File: src/rtl/nibble_serial_add_seq_if.sv
// Handshake and adder-stage bundle for nibble_serial_add_seq.
// The slave modport is the sequencer's view; the master modport is the surrounding logic's view.
interface nibble_serial_add_seq_if #(
    parameter int WIDTH = 16
);
    logic             in_valid;
    logic             in_ready;
    logic [WIDTH-1:0] in_a;
    logic [WIDTH-1:0] in_b;
    logic             in_cin;
    logic [3:0]       add_a;
    logic [3:0]       add_b;
    logic             add_cin;
    logic [3:0]       add_sum;
    logic             add_cout;
    logic             out_valid;
    logic             out_ready;
    logic [WIDTH-1:0] out_sum;
    logic             out_cout;
    logic             out_ovf;
    logic             busy;

    modport slave (
        input  in_valid, in_a, in_b, in_cin, add_sum, add_cout, out_ready,
        output in_ready, add_a, add_b, add_cin, out_valid, out_sum, out_cout, out_ovf, busy
    );

    modport master (
        output in_valid, in_a, in_b, in_cin, add_sum, add_cout, out_ready,
        input  in_ready, add_a, add_b, add_cin, out_valid, out_sum, out_cout, out_ovf, busy
    );
endinterface

File: src/rtl/nibble_serial_add_seq.sv
// Streams a WIDTH-bit add through an external 4-bit adder, one nibble per cycle, LSB first.
// Define NIBBLE_SEQ_OVF_EN to build the signed-overflow register behind out_ovf.
//
// state  | meaning
// IDLE   | waiting for operands, in_ready high
// RUN    | feeding nibble idx to the adder and capturing its sum/carry
// DONE   | result presented on out_valid until out_ready
module nibble_serial_add_seq #(
    parameter int WIDTH = 16
) (
    input  logic                  clk,
    input  logic                  rst_n,
    nibble_serial_add_seq_if.slave bus
);
    localparam int NIBBLES = WIDTH / 4;
    localparam int IDX_W   = $clog2(NIBBLES);
    localparam logic [IDX_W-1:0] LAST_IDX = IDX_W'(NIBBLES - 1);

    localparam logic [1:0] S_IDLE = 2'd0;
    localparam logic [1:0] S_RUN  = 2'd1;
    localparam logic [1:0] S_DONE = 2'd2;

    logic [1:0]       state_q, state_d;
    logic [IDX_W-1:0] idx_q, idx_d;
    logic             carry_q, carry_d;
    logic [WIDTH-1:0] a_q, a_d;
    logic [WIDTH-1:0] b_q, b_d;
    logic [WIDTH-1:0] res_q, res_d;
    logic [IDX_W+1:0] bit_base;
    logic             run, done;

    assign run      = (state_q == S_RUN);
    assign done     = (state_q == S_DONE);
    assign bit_base = {idx_q, 2'b00};

`ifdef NIBBLE_SEQ_OVF_EN
    logic ovf_q, ovf_d;
`endif

    always_comb begin
        state_d = state_q;
        idx_d   = idx_q;
        carry_d = carry_q;
        a_d     = a_q;
        b_d     = b_q;
        res_d   = res_q;
`ifdef NIBBLE_SEQ_OVF_EN
        ovf_d   = ovf_q;
`endif
        case (state_q)
            S_IDLE: begin
                if (bus.in_valid) begin
                    a_d     = bus.in_a;
                    b_d     = bus.in_b;
                    carry_d = bus.in_cin;
                    idx_d   = '0;
                    res_d   = '0;
`ifdef NIBBLE_SEQ_OVF_EN
                    ovf_d   = 1'b0;
`endif
                    state_d = S_RUN;
                end
            end
            S_RUN: begin
                res_d[bit_base +: 4] = bus.add_sum;
                carry_d              = bus.add_cout;
                if (idx_q == LAST_IDX) begin
`ifdef NIBBLE_SEQ_OVF_EN
                    // Top nibble's sum bit 3 is the result sign bit.
                    ovf_d   = (a_q[WIDTH-1] == b_q[WIDTH-1]) && (bus.add_sum[3] != a_q[WIDTH-1]);
`endif
                    state_d = S_DONE;
                end else begin
                    idx_d = idx_q + 1'b1;
                end
            end
            S_DONE: begin
                if (bus.out_ready) state_d = S_IDLE;
            end
            default: state_d = S_IDLE;
        endcase
    end

    always_ff @(posedge clk or negedge rst_n) begin
        if (!rst_n) begin
            state_q <= S_IDLE;
            idx_q   <= '0;
            carry_q <= 1'b0;
            a_q     <= '0;
            b_q     <= '0;
            res_q   <= '0;
`ifdef NIBBLE_SEQ_OVF_EN
            ovf_q   <= 1'b0;
`endif
        end else begin
            state_q <= state_d;
            idx_q   <= idx_d;
            carry_q <= carry_d;
            a_q     <= a_d;
            b_q     <= b_d;
            res_q   <= res_d;
`ifdef NIBBLE_SEQ_OVF_EN
            ovf_q   <= ovf_d;
`endif
        end
    end

    assign bus.in_ready  = (state_q == S_IDLE);
    assign bus.busy      = run || done;
    assign bus.add_a     = run ? a_q[bit_base +: 4] : 4'h0;
    assign bus.add_b     = run ? b_q[bit_base +: 4] : 4'h0;
    assign bus.add_cin   = run && carry_q;
    assign bus.out_valid = done;
    assign bus.out_sum   = done ? res_q : '0;
    assign bus.out_cout  = done && carry_q;
`ifdef NIBBLE_SEQ_OVF_EN
    assign bus.out_ovf   = done && ovf_q;
`else
    assign bus.out_ovf   = 1'b0;
`endif
endmodule

File: src/flat_wrapper.sv
// flat-port wrapper written by rule: the top's interface ports become plain ports
module nibble_serial_add_seq_flat 
#(
    parameter int WIDTH = 16
)
  (clk, rst_n, bus_in_valid, bus_in_a, bus_in_b, bus_in_cin, bus_add_sum, bus_add_cout, bus_out_ready, bus_in_ready, bus_add_a, bus_add_b, bus_add_cin, bus_out_valid, bus_out_sum, bus_out_cout, bus_out_ovf, bus_busy);
  nibble_serial_add_seq_if #(.WIDTH(WIDTH)) bus_i ();
  input  logic clk;
  input  logic rst_n;
  input wire logic [$bits(bus_i.in_valid)-1:0] bus_in_valid;
  input wire logic [$bits(bus_i.in_a)-1:0] bus_in_a;
  input wire logic [$bits(bus_i.in_b)-1:0] bus_in_b;
  input wire logic [$bits(bus_i.in_cin)-1:0] bus_in_cin;
  input wire logic [$bits(bus_i.add_sum)-1:0] bus_add_sum;
  input wire logic [$bits(bus_i.add_cout)-1:0] bus_add_cout;
  input wire logic [$bits(bus_i.out_ready)-1:0] bus_out_ready;
  output wire logic [$bits(bus_i.in_ready)-1:0] bus_in_ready;
  output wire logic [$bits(bus_i.add_a)-1:0] bus_add_a;
  output wire logic [$bits(bus_i.add_b)-1:0] bus_add_b;
  output wire logic [$bits(bus_i.add_cin)-1:0] bus_add_cin;
  output wire logic [$bits(bus_i.out_valid)-1:0] bus_out_valid;
  output wire logic [$bits(bus_i.out_sum)-1:0] bus_out_sum;
  output wire logic [$bits(bus_i.out_cout)-1:0] bus_out_cout;
  output wire logic [$bits(bus_i.out_ovf)-1:0] bus_out_ovf;
  output wire logic [$bits(bus_i.busy)-1:0] bus_busy;
  assign bus_i.in_valid = bus_in_valid;
  assign bus_i.in_a = bus_in_a;
  assign bus_i.in_b = bus_in_b;
  assign bus_i.in_cin = bus_in_cin;
  assign bus_i.add_sum = bus_add_sum;
  assign bus_i.add_cout = bus_add_cout;
  assign bus_i.out_ready = bus_out_ready;
  assign bus_in_ready = bus_i.in_ready;
  assign bus_add_a = bus_i.add_a;
  assign bus_add_b = bus_i.add_b;
  assign bus_add_cin = bus_i.add_cin;
  assign bus_out_valid = bus_i.out_valid;
  assign bus_out_sum = bus_i.out_sum;
  assign bus_out_cout = bus_i.out_cout;
  assign bus_out_ovf = bus_i.out_ovf;
  assign bus_busy = bus_i.busy;
  nibble_serial_add_seq #(.WIDTH(WIDTH)) u_core (.clk(clk), .rst_n(rst_n), .bus(bus_i));
endmodule
File: config.mk
export PLATFORM = asap7
export DESIGN_NAME = nibble_serial_add_seq_flat
export DESIGN_NICKNAME = d
export VERILOG_FILES = /design/src/rtl/nibble_serial_add_seq_if.sv /design/src/rtl/nibble_serial_add_seq.sv /design/src/flat_wrapper.sv
export SDC_FILE = /design/constraint.sdc
export NUM_CORES = 1
export LEC_CHECK = 0
export BUFFER_PORTS_ARGS = -buffer_cell BUFx2_ASAP7_75t_R
export CORE_AREA = 1.2 1.2 10.4 10.6
export CORNER = BC
export CTS_CLUSTER_SIZE = 40
export DETAILED_ROUTE_END_ITERATION = 6
export DIE_AREA = 0 0 11.6 11.8
export HOLD_SLACK_MARGIN = 8.0
export PLACE_DENSITY_LB_ADDON = 0.15
export RECOVER_POWER = 25
export SYNTH_ARGS = -nofsm -noshare
export SYNTH_HDL_FRONTEND = slang
export SYNTH_SLANG_ARGS = --single-unit
File: constraint.sdc
# times in ps, capacitances in fF
create_clock -name clk -period 130 [get_ports clk]
set_input_delay 13 -clock clk [delete_from_list [all_inputs] [get_ports clk]]
set_output_delay 13 -clock clk [all_outputs]
set_load 5 [all_outputs]
==> results.yml, run 1 <==
critical_path:
  crit_buf_inv: 2
  reg2reg_slack_ps: -55
  cp.arrival_ps: 192
  r2r_cells: 7
  cp_max_fo: 16
  cp_common_cell: "BUFx6f"
  r2r_end: "u_core.b_q[4]"
  crit_path_end_kind: "primary output"
  crit_path_max_incr_delay_ps: 56
  crit_type: "register to primary output"
  setup.worst_path.start: "u_core.idx_q[0]"
  cp-start-kind: "register"
  path_cells: "BUFx6f, NAND2x1, OA211x2, OA21x2, BUFx6f"
  crit_path_top_delay_cell: "DFFASRHQNx1"
  crit_end: "bus_add_b[2]"
  r2r-start: "u_core.state_q[0]"
  worstPathRequired_ps: 117
  timing.critical_path.depth: 5
  cp_top_family: "flip-flops"
sta:
  tightest_slew_ps: 118
  maxSlewHeadroom: 0.632
  min_period_ps: 205
  final_max_slew_viol_count: 0
  hold_viol: 0
  setup_viol: 82
  timing.fmax_ghz: 4.87
  skew_ps: 4.80
  setup_tns_ps: -4245
  setup_ws_ps: -75.5
  final.period_utilization: 1.58
  rsz0062_at_grt: "yes"
global_routing:
  grt_util_all_layers: 0.103
  grt_pass1_vias: 3730
  grt-ovfl-total: 0
  grt_max_degree: 38
  grt_pass1_wl_um: 1810
yosys:
  seq_area_frac_synth: 0.488
  avgSynthCellArea_sq_um: 0.144
  yosys_warnings: 1
  synth-xor-area-share: 0
  synth_compound_area_frac: 0.207
  synth_fa_ha_area_frac: 0
  synth_comb_area_leader: "simple AND/OR/NAND/NOR gates"
  synthTopCellsByArea: "DFFASRHQNx1, AO21x1, NOR2x1, OA211x2, NAND2x1"
  netlist_instances: 286
  synthSimpleGateAreaFrac: 0.218
  ys_seq_elements: 53
  synth-async-reset-ratio: 1.00
  synth_most_common_cell: "DFFASRHQNx1"
  synth_cell_types: 27
  yosysTopAreaCellShare: 0.488
  synth.top_cells.by_count: "DFFASRHQNx1, AO21x1, NOR2x1, INVx1, NAND2x1"
  synth_top_cell_by_area: "DFFASRHQNx1"
  syn_area_sq_um: 41.2
  synth_ff_type: "DFFASRHQNx1"
clock_tree:
  clock_path_buffers: 2
  cts_tree: "built"
  clk_pin_slew_ps: 37
  clock-root-buffer: "BUFx2"
  clk-insertion-delay-late_ps: 43
  clock-sinks: 53
  h-tree-depth: 2
  cts-buffers-inserted: 5
floorplanning:
  fp.dieH_um: 11.8
  die_area_sq_um: 137
  die_x_um: 11.6
  row_count: 34
  start_util: 0.492
  core_sq_um: 83.8
  io_pins: 72
routing:
  dr.pass1.iters: 4
  post_drt_via_cell_ratio: 6.05
  drt-initial-drc-count: 93
  antenna_left: 0
  wl_per_cell_um: 1.80
  wirelength_um: 1110
  vias: 3735
  drc_errors: 0
pwr:
  vdd.ir_drop.worst_uv: 20800
  p_leak_nw: 41.5
  power_density_mw_per_mm2: 65000
run:
  drv_cap: 0
run_status:
  violations: "negative setup slack"
  outcome: "finished with violations"
finish:
  regArea_sq_um: 20.1
  area_growth_pct: 71.0
  stdcell_count: 617
  final_area_sq_um: 70.5
  fillers: 327
  finalNetCount: 590
  multi_input_area_sq_um: 22.2
  antennaDiodeCount: 0
  final_layout_size_suffix_gt1_frac: 0.605
placement:
  place_congestion: 0.547
  io_buffer_count: 70
  hpwl_um: 620
  placed_cell_area_sq_um: 53.2
  dp.cells: 486
worst_hold_path:
  hold_class: "primary input to register"
## cell type report
class,instances,area share
clock inverters,2,0.00228
inverters,30,0.0209
multi-input cells,179,0.315
flip-flops and latches,53,0.285
well taps,68,0.0281
tie cells,54,0.0335
clock buffers,6,0.00766
repair buffers,225,0.308
## timing repair
| action | CTS | global route |
|---|---|---|
| hold buffers | 102 | 1 |
| gates cloned | 6 | 0 |
| setup buffers | 14 | 3 |
| setup endpoints to repair | 82 | 82 |
| pin swaps | 27 | 3 |
| endpoints found under the hold margin | 103 | 1 |
| resized for setup | 172 | 13 |
## where the power goes
group | internal (mW) | total [mW] | switching [mW]
Clock | 0.0979 | 0.298 | 0.200
Sequential | 0.994 | 1.22 | 0.225
Combinational | 1.64 | 3.06 | 1.42
Total | 2.73 | 4.58 | 1.84
## cells in the final DEF, fill, tap and decap left out, types with 3 or more instances in the layout
master         n
AND3x4        12
BUFx2        150
AO32x1         8
BUFx12f        7
AO21x1        43
DFFASRHQNx1   53
BUFx3         23
OA31x2         3
NOR2x1         4
OA211x2       16
AND2x4        17
INVx1         25
TIEHIx1       53
AND5x1         6
BUFx6f        49
NAND2x2        4
NAND2x1       16
NOR2x2        29
OA21x2         8
## worst min path at each step
stage,start,end,slack [ps],depth (start not counted)
after global routing,bus_in_a[5],u_core.a_q[5],8,5
after floorplan,rst_n,u_core.a_q[0],-4,0
after detailed placement,bus_out_ready,u_core.state_q[1],21,2
after global placement,bus_out_ready,u_core.state_q[1],22,2
after CTS,bus_add_sum[1],u_core.res_q[13],10,4
final,bus_in_a[12],u_core.a_q[12],11,5
## worst reg2reg max path, delay by kind of cell (launching register included)
kind                   cells  stage delay [ps]
buffers and inverters      4               68
DFF                        1               51
and+or+nand+nor            2               43
AOI/OAI and AO/OA          1               12
## sequential cells by signal, indices dropped and copies added (netlist names)
register,flops
u_core.a_q,16
u_core.b_q,16
u_core.res_q,16
u_core.idx_q,2
u_core.state_q,2
u_core.carry_q,1
## through the flow
stage	hold slack (ps)	worst slack [ps]	utilization	total power, mW
2_1_floorplan	-3.90	-13.3	-	3.00
3_5_place_dp	21.3	-23.9	0.635	3.41
6_report	11.2	-75.5	0.841	4.58
3_3_place_gp	21.6	-23.4	0.635	3.39
4_1_cts	10.1	-73.5	0.834	4.48
5_1_grt	8.45	-80.1	0.841	4.71
## logic make-up (layout without fill, tap and decap cells)
logic type / count (synthesis) / in the layout
other: 2 / 54
AO/OA/AOI/OAI: 82 / 82
flip-flops: 53 / 53
buffers and inverters: 53 / 263
AND/OR/NAND/NOR: 96 / 97
## per-layer routing
layer | track usage | part of all wire | vias to the layer above | wire [um]
M3 | 0.238 | 0.54 | 263 | 597
M1 | - | - | 1434 | -
M7 | 0 | 0 | - | 0
M2 | 0.209 | 0.32 | 2002 | 356
M4 | 0.0272 | 0.11 | 36 | 123
M5 | 0.0243 | 0.031 | 0 | 35
M6 | 0 | 0 | 0 | 0
No activity file was read; power rests on OpenSTA's default activity.
==> inputs of run 2 (changes only) <==
- CORE_AREA: 1.2 1.2 10.4 10.6 -> 1.2 1.2 10 10.2
- DIE_AREA: 0 0 11.6 11.8 -> 0 0 11.2 11.4
- SETUP_SLACK_MARGIN: default -> 10.0
- TNS_END_PERCENT: default -> 5
- clock period: 130 -> 224 ps (I/O delays scaled with it)
==> results.yml, run 2 (synthesis results as in run 1) <==
worst_hold_path:
  hold_class: "primary input to register"
routing:
  post_drt_via_cell_ratio: 6.05
  wirelength_um: 873
  drt-initial-drc-count: 101
  wl_per_cell_um: 1.63
  drc_errors: 0
  dr.pass1.iters: 4
  antenna_left: 0
  vias: 3237
placement:
  place_congestion: 0.562
  placed_cell_area_sq_um: 49.1
  hpwl_um: 574
  io_buffer_count: 70
  dp.cells: 458
  pre_cts_ws_ps: 31.4
floorplanning:
  die_x_um: 11.2
  core_sq_um: 75.6
  row_count: 32
  die_area_sq_um: 128
  fp.dieH_um: 11.4
  start_util: 0.545
  io_pins: 72
critical_path:
  cp-start-kind: "register"
  crit_buf_inv: 2
  path_cells: "BUFx3, BUFx6f, AND3x4, AND2x2, AO21x1"
  crit_path_end_kind: "register"
  crit_path_max_incr_delay_ps: 47
  cp_top_family: "simple AND/OR/NAND/NOR gates"
  cp.arrival_ps: 242
  cp_max_fo: 58
  crit_type: "register to register"
  crit_path_top_delay_cell: "DFFASRHQNx1"
  worstPathRequired_ps: 252
sta:
  setup_tns_ps: 0
  tightest_slew_ps: 173
  setup_viol: 0
  min_period_ps: 213
  maxSlewHeadroom: 0.458
  setup_ws_ps: 10.7
  timing.fmax_ghz: 4.69
  final.period_utilization: 0.952
  hold_viol: 0
  rsz0062_at_grt: "yes"
  final_max_slew_viol_count: 0
  skew_ps: 4.24
clock_tree:
  clock-sinks: 53
  clk_pin_slew_ps: 34
  cts_tree: "built"
  clock-root-buffer: "BUFx2"
  clk-insertion-delay-late_ps: 41
  clock_path_buffers: 2
  cts-buffers-inserted: 5
  h-tree-depth: 2
finish:
  antennaDiodeCount: 0
  regArea_sq_um: 20.1
  fillers: 419
  layout_common_cells: "BUFx2, DFFASRHQNx1, TIEHIx1"
  area_growth_pct: 35.4
  final_common_cell: "BUFx2"
  final_layout_size_suffix_gt1_frac: 0.439
  finalNetCount: 513
  stdcell_count: 535
  final_area_sq_um: 55.8
  finish.utilization: 0.738
  reg_top3: "u_core.a_q: 16 flops, u_core.b_q: 16 flops, u_core.res_q: 16 flops"
  multi_input_area_sq_um: 17.6
global_routing:
  top_usage_layer: "M3"
  grt_util_all_layers: 0.0841
  grt_use_m2: 0.173
  grt_pass1_wl_um: 1440
  grt_max_degree: 59
  grt-ovfl-total: 0
  use_m4: 0.0290
  grt_pass1_vias: 3150
  use_m3: 0.176
run:
  drv_cap: 0
run_status:
  outcome: "finished, final reports clean"
pwr:
  vdd.ir_drop.worst_uv: 9100
  p_leak_nw: 27.1
  power_density_mw_per_mm2: 37700
run 2: changes by cell type in the layout (fill, tap and decap cells not counted), sizes merged:
cell	change
AND3	-1
BUF	-75
INV	-2
run 2: final cells by class:
cell class,count,share of cell area
flip-flops and latches,53,0.360
multi-input cells,178,0.316
repair buffers,149,0.212
tie cells,54,0.0423
well taps,64,0.0335
inverters,30,0.0243
clock buffers,7,0.0110
run 2: worst min-delay path, stage by stage:
cell    delay (ps)
BUFx2           10
BUFx2           12
AND2x2          13
AO21x1          12
run 2: report_power, final:
part / internal (mW) / switching (mW)
sequential: 0.577 / 0.106
combinational: 0.609 / 0.648
clock: 0.0563 / 0.104
total: 1.24 / 0.858
run 2: what timing repair did:
action                                  CTS  global route
gates cloned                              0             1
hold buffers                             60             5
hold endpoints to repair                 42            10
resized for setup                        24             9
setup buffers                             3             1
endpoints found under the setup margin   27            26
run 2: layer usage:
| layer | part of all wire | wire length [um] | vias to the layer above |
|---|---|---|---|
| M1 | - | - | 1277 |
| M2 | 0.33 | 290 | 1717 |
| M3 | 0.51 | 448 | 204 |
| M4 | 0.11 | 96 | 39 |
| M5 | 0.044 | 38 | 0 |
| M6 | 0 | 0 | 0 |
| M7 | 0 | 0 | - |
run 2: final timing paths:
kind / from / to / slack, ps / depth (start not counted)
worst max-delay path: u_core.state_q[1] / u_core.a_q[13] / 11 / 5
worst min-delay path: bus_in_a[14] / u_core.a_q[14] / 12 / 4
worst max register to register: u_core.state_q[1] / u_core.a_q[13] / 11 / 5
worst min register to register: u_core.res_q[2] / u_core.res_q[2] / 47 / 2
max in group asynchronous: rst_n / u_core.res_q[9] / 167 / 2
min in group asynchronous: rst_n / u_core.a_q[9] / 17 / 2
run 2: through the flow:
| step | hold WS, ps | power [mW] |
|---|---|---|
| CTS | 8.07 | 2.07 |
| global route | 9.56 | 2.18 |
| finish | 11.8 | 2.10 |
| floorplan | 5.50 | 1.67 |
| global placement | 30.5 | 1.79 |
| detailed placement | 30.3 | 1.80 |
==> inputs of run 3 (changes only) <==
==> constraint.sdc (replaced) <==
# times in ps, capacitances in fF
create_clock -name clk -period 224 [get_ports clk]
set_input_delay 44.8 -clock clk [delete_from_list [all_inputs] [get_ports clk]]
set_output_delay 44.8 -clock clk [all_outputs]
set_load 5 [all_outputs]
==> results.yml, run 3 (synthesis results as in run 1) <==
clock_tree:
  clk_pin_slew_ps: 32
  clock_path_buffers: 2
  clock-sinks: 53
  clk-insertion-delay-late_ps: 41
  cts-buffers-inserted: 5
  clock-root-buffer: "BUFx2"
  cts_tree: "built"
  h-tree-depth: 2
sta:
  final.period_utilization: 1.04
  min_period_ps: 233
  setup_viol: 8
  hold_viol: 0
  final_max_slew_viol_count: 0
  setup_ws_ps: -9.20
  tightest_slew_ps: 146
  whs_ps: 9.88
  skew_ps: 3.54
  maxSlewHeadroom: 0.544
  timing.fmax_ghz: 4.29
  setup_tns_ps: -66.8
  rsz0062_at_grt: "yes"
critical_path:
  r2r-start: "u_core.state_q[1]"
  reg2reg_slack_ps: 4
  cp_max_fo: 7
  worstPathRequired_ps: 179
  cp.arrival_ps: 188
  cp-start-kind: "register"
  r2r_end: "u_core.a_q[4]"
  r2r_cells: 5
  crit_path_end_kind: "primary output"
  crit_type: "register to primary output"
pwr:
  p_sw_frac: 0.403
  power_mw: 2.17
  power_density_mw_per_mm2: 41200
  vdd.ir_drop.worst_uv: 10900
  pwr-share-clk: 0.074
  switching_power_uw: 874
  intPower_mw: 1.29
  seqPwrFrac: 0.312
  p_leak_nw: 26.2
  power_frac_comb: 0.614
placement:
  hpwl_um: 581
  placed_cell_area_sq_um: 49.2
  pre_cts_ws_ps: 23.5
  io_buffer_count: 70
  place_congestion: 0.565
  dp.cells: 458
global_routing:
  grt_pass1_wl_um: 1360
  grt-ovfl-total: 0
  grt_util_all_layers: 0.0801
  grt_pass1_vias: 2942
  grt_max_degree: 59
routing:
  wl_per_cell_um: 1.77
  wirelength_m2_um: 302
  antenna_left: 0
  post_drt_via_cell_ratio: 6.38
  drc_errors: 0
  wl_m4_um: 87
  wirelength_um: 836
  wl_m3_um: 412
  drt-initial-drc-count: 67
  vias: 3016
  dr.pass1.iters: 4
finish:
  layout_common_cells: "DFFASRHQNx1, TIEHIx1, BUFx2"
  multi_input_area_sq_um: 17.7
  final_layout_size_suffix_gt1_frac: 0.359
  fillers: 422
  finish.utilization: 0.697
  reg_top3: "u_core.a_q: 16 flops, u_core.b_q: 16 flops, u_core.res_q: 16 flops"
  stdcell_count: 473
  regArea_sq_um: 20.1
  area_growth_pct: 27.8
  finalNetCount: 451
  antennaDiodeCount: 0
  final_area_sq_um: 52.6
run_status:
  violations: "negative setup slack"
  outcome: "finished with violations"
floorplanning:
  die_area_sq_um: 128
  fp.dieH_um: 11.4
  die_x_um: 11.2
  io_pins: 72
  core_sq_um: 75.6
  row_count: 32
  start_util: 0.545
worst_hold_path:
  hold_class: "primary input to asynchronous set/reset pin"
run:
  drv_cap: 0
## run 3: cell count changes in the layout (fill, tap and decap cells not counted)
cell	change
BUFx6f	+3
NAND2x2	+1
BUFx2	-87
NAND2x1	-1
BUFx3	+16
BUFx4f	+2
INVx2	+1
BUFx12f	+4
INVx1	-1
INVx4	+1
INVx3	-1
## run 3: repair_timing
item                                    in CTS  in global routing
endpoints found under the hold margin        1                  0
endpoints found under the setup margin      29                 29
hold buffers                                 1                  0
gates resized for setup                     50                 25
cloned                                       3                  0
setup buffers                                4                  0
pin swaps                                    3                 20
## run 3: critical path, stage by stage, from the launching register on
cell and delay, ps:
DFFASRHQNx1 47, BUFx6f 18, BUFx12f 14, NAND2x1 7, OA211x2 26, OA21x2 18, BUFx6f 14
## run 3: cell type report
class                   count  share of cell area
flip-flops and latches     53               0.382
clock buffers               7              0.0116
multi-input cells         178               0.336
tie cells                  54              0.0449
well taps                  64              0.0354
inverters                  30              0.0263
repair buffers             87               0.164
## run 3: worst max-delay path by stage
stage                      startpoint              end  slack, ps  cells after the start
floorplan             u_core.idx_q[0]     bus_add_a[0]         43                      4
global placement    u_core.state_q[1]   bus_out_sum[9]         26                      4
detailed placement  u_core.state_q[1]  bus_out_sum[10]         23                      4
CTS                   u_core.idx_q[0]     bus_add_a[1]         -9                      6
global route          u_core.idx_q[0]     bus_add_b[1]        -16                      6
finish                u_core.idx_q[0]     bus_add_a[0]         -9                      6
## run 3: power by group through the flow
stage | combinational [mW] | sequential [mW] | clock (mW)
floorplan | 0.985 | 0.680 | 0
global placement | 1.09 | 0.695 | 0
detailed placement | 1.10 | 0.698 | 0
CTS | 1.29 | 0.677 | 0.163
global route | 1.38 | 0.685 | 0.171
finish | 1.33 | 0.676 | 0.161
## run 3: layer usage
layer  global-route usage  part of all wire  up-vias
M3                  0.168              0.49      213
M1                      -                 -     1153
M2                  0.169              0.36     1616
M6                      0                 0        0
M5                 0.0244             0.041        0
M7                      0                 0        -
M4                 0.0284              0.10       34
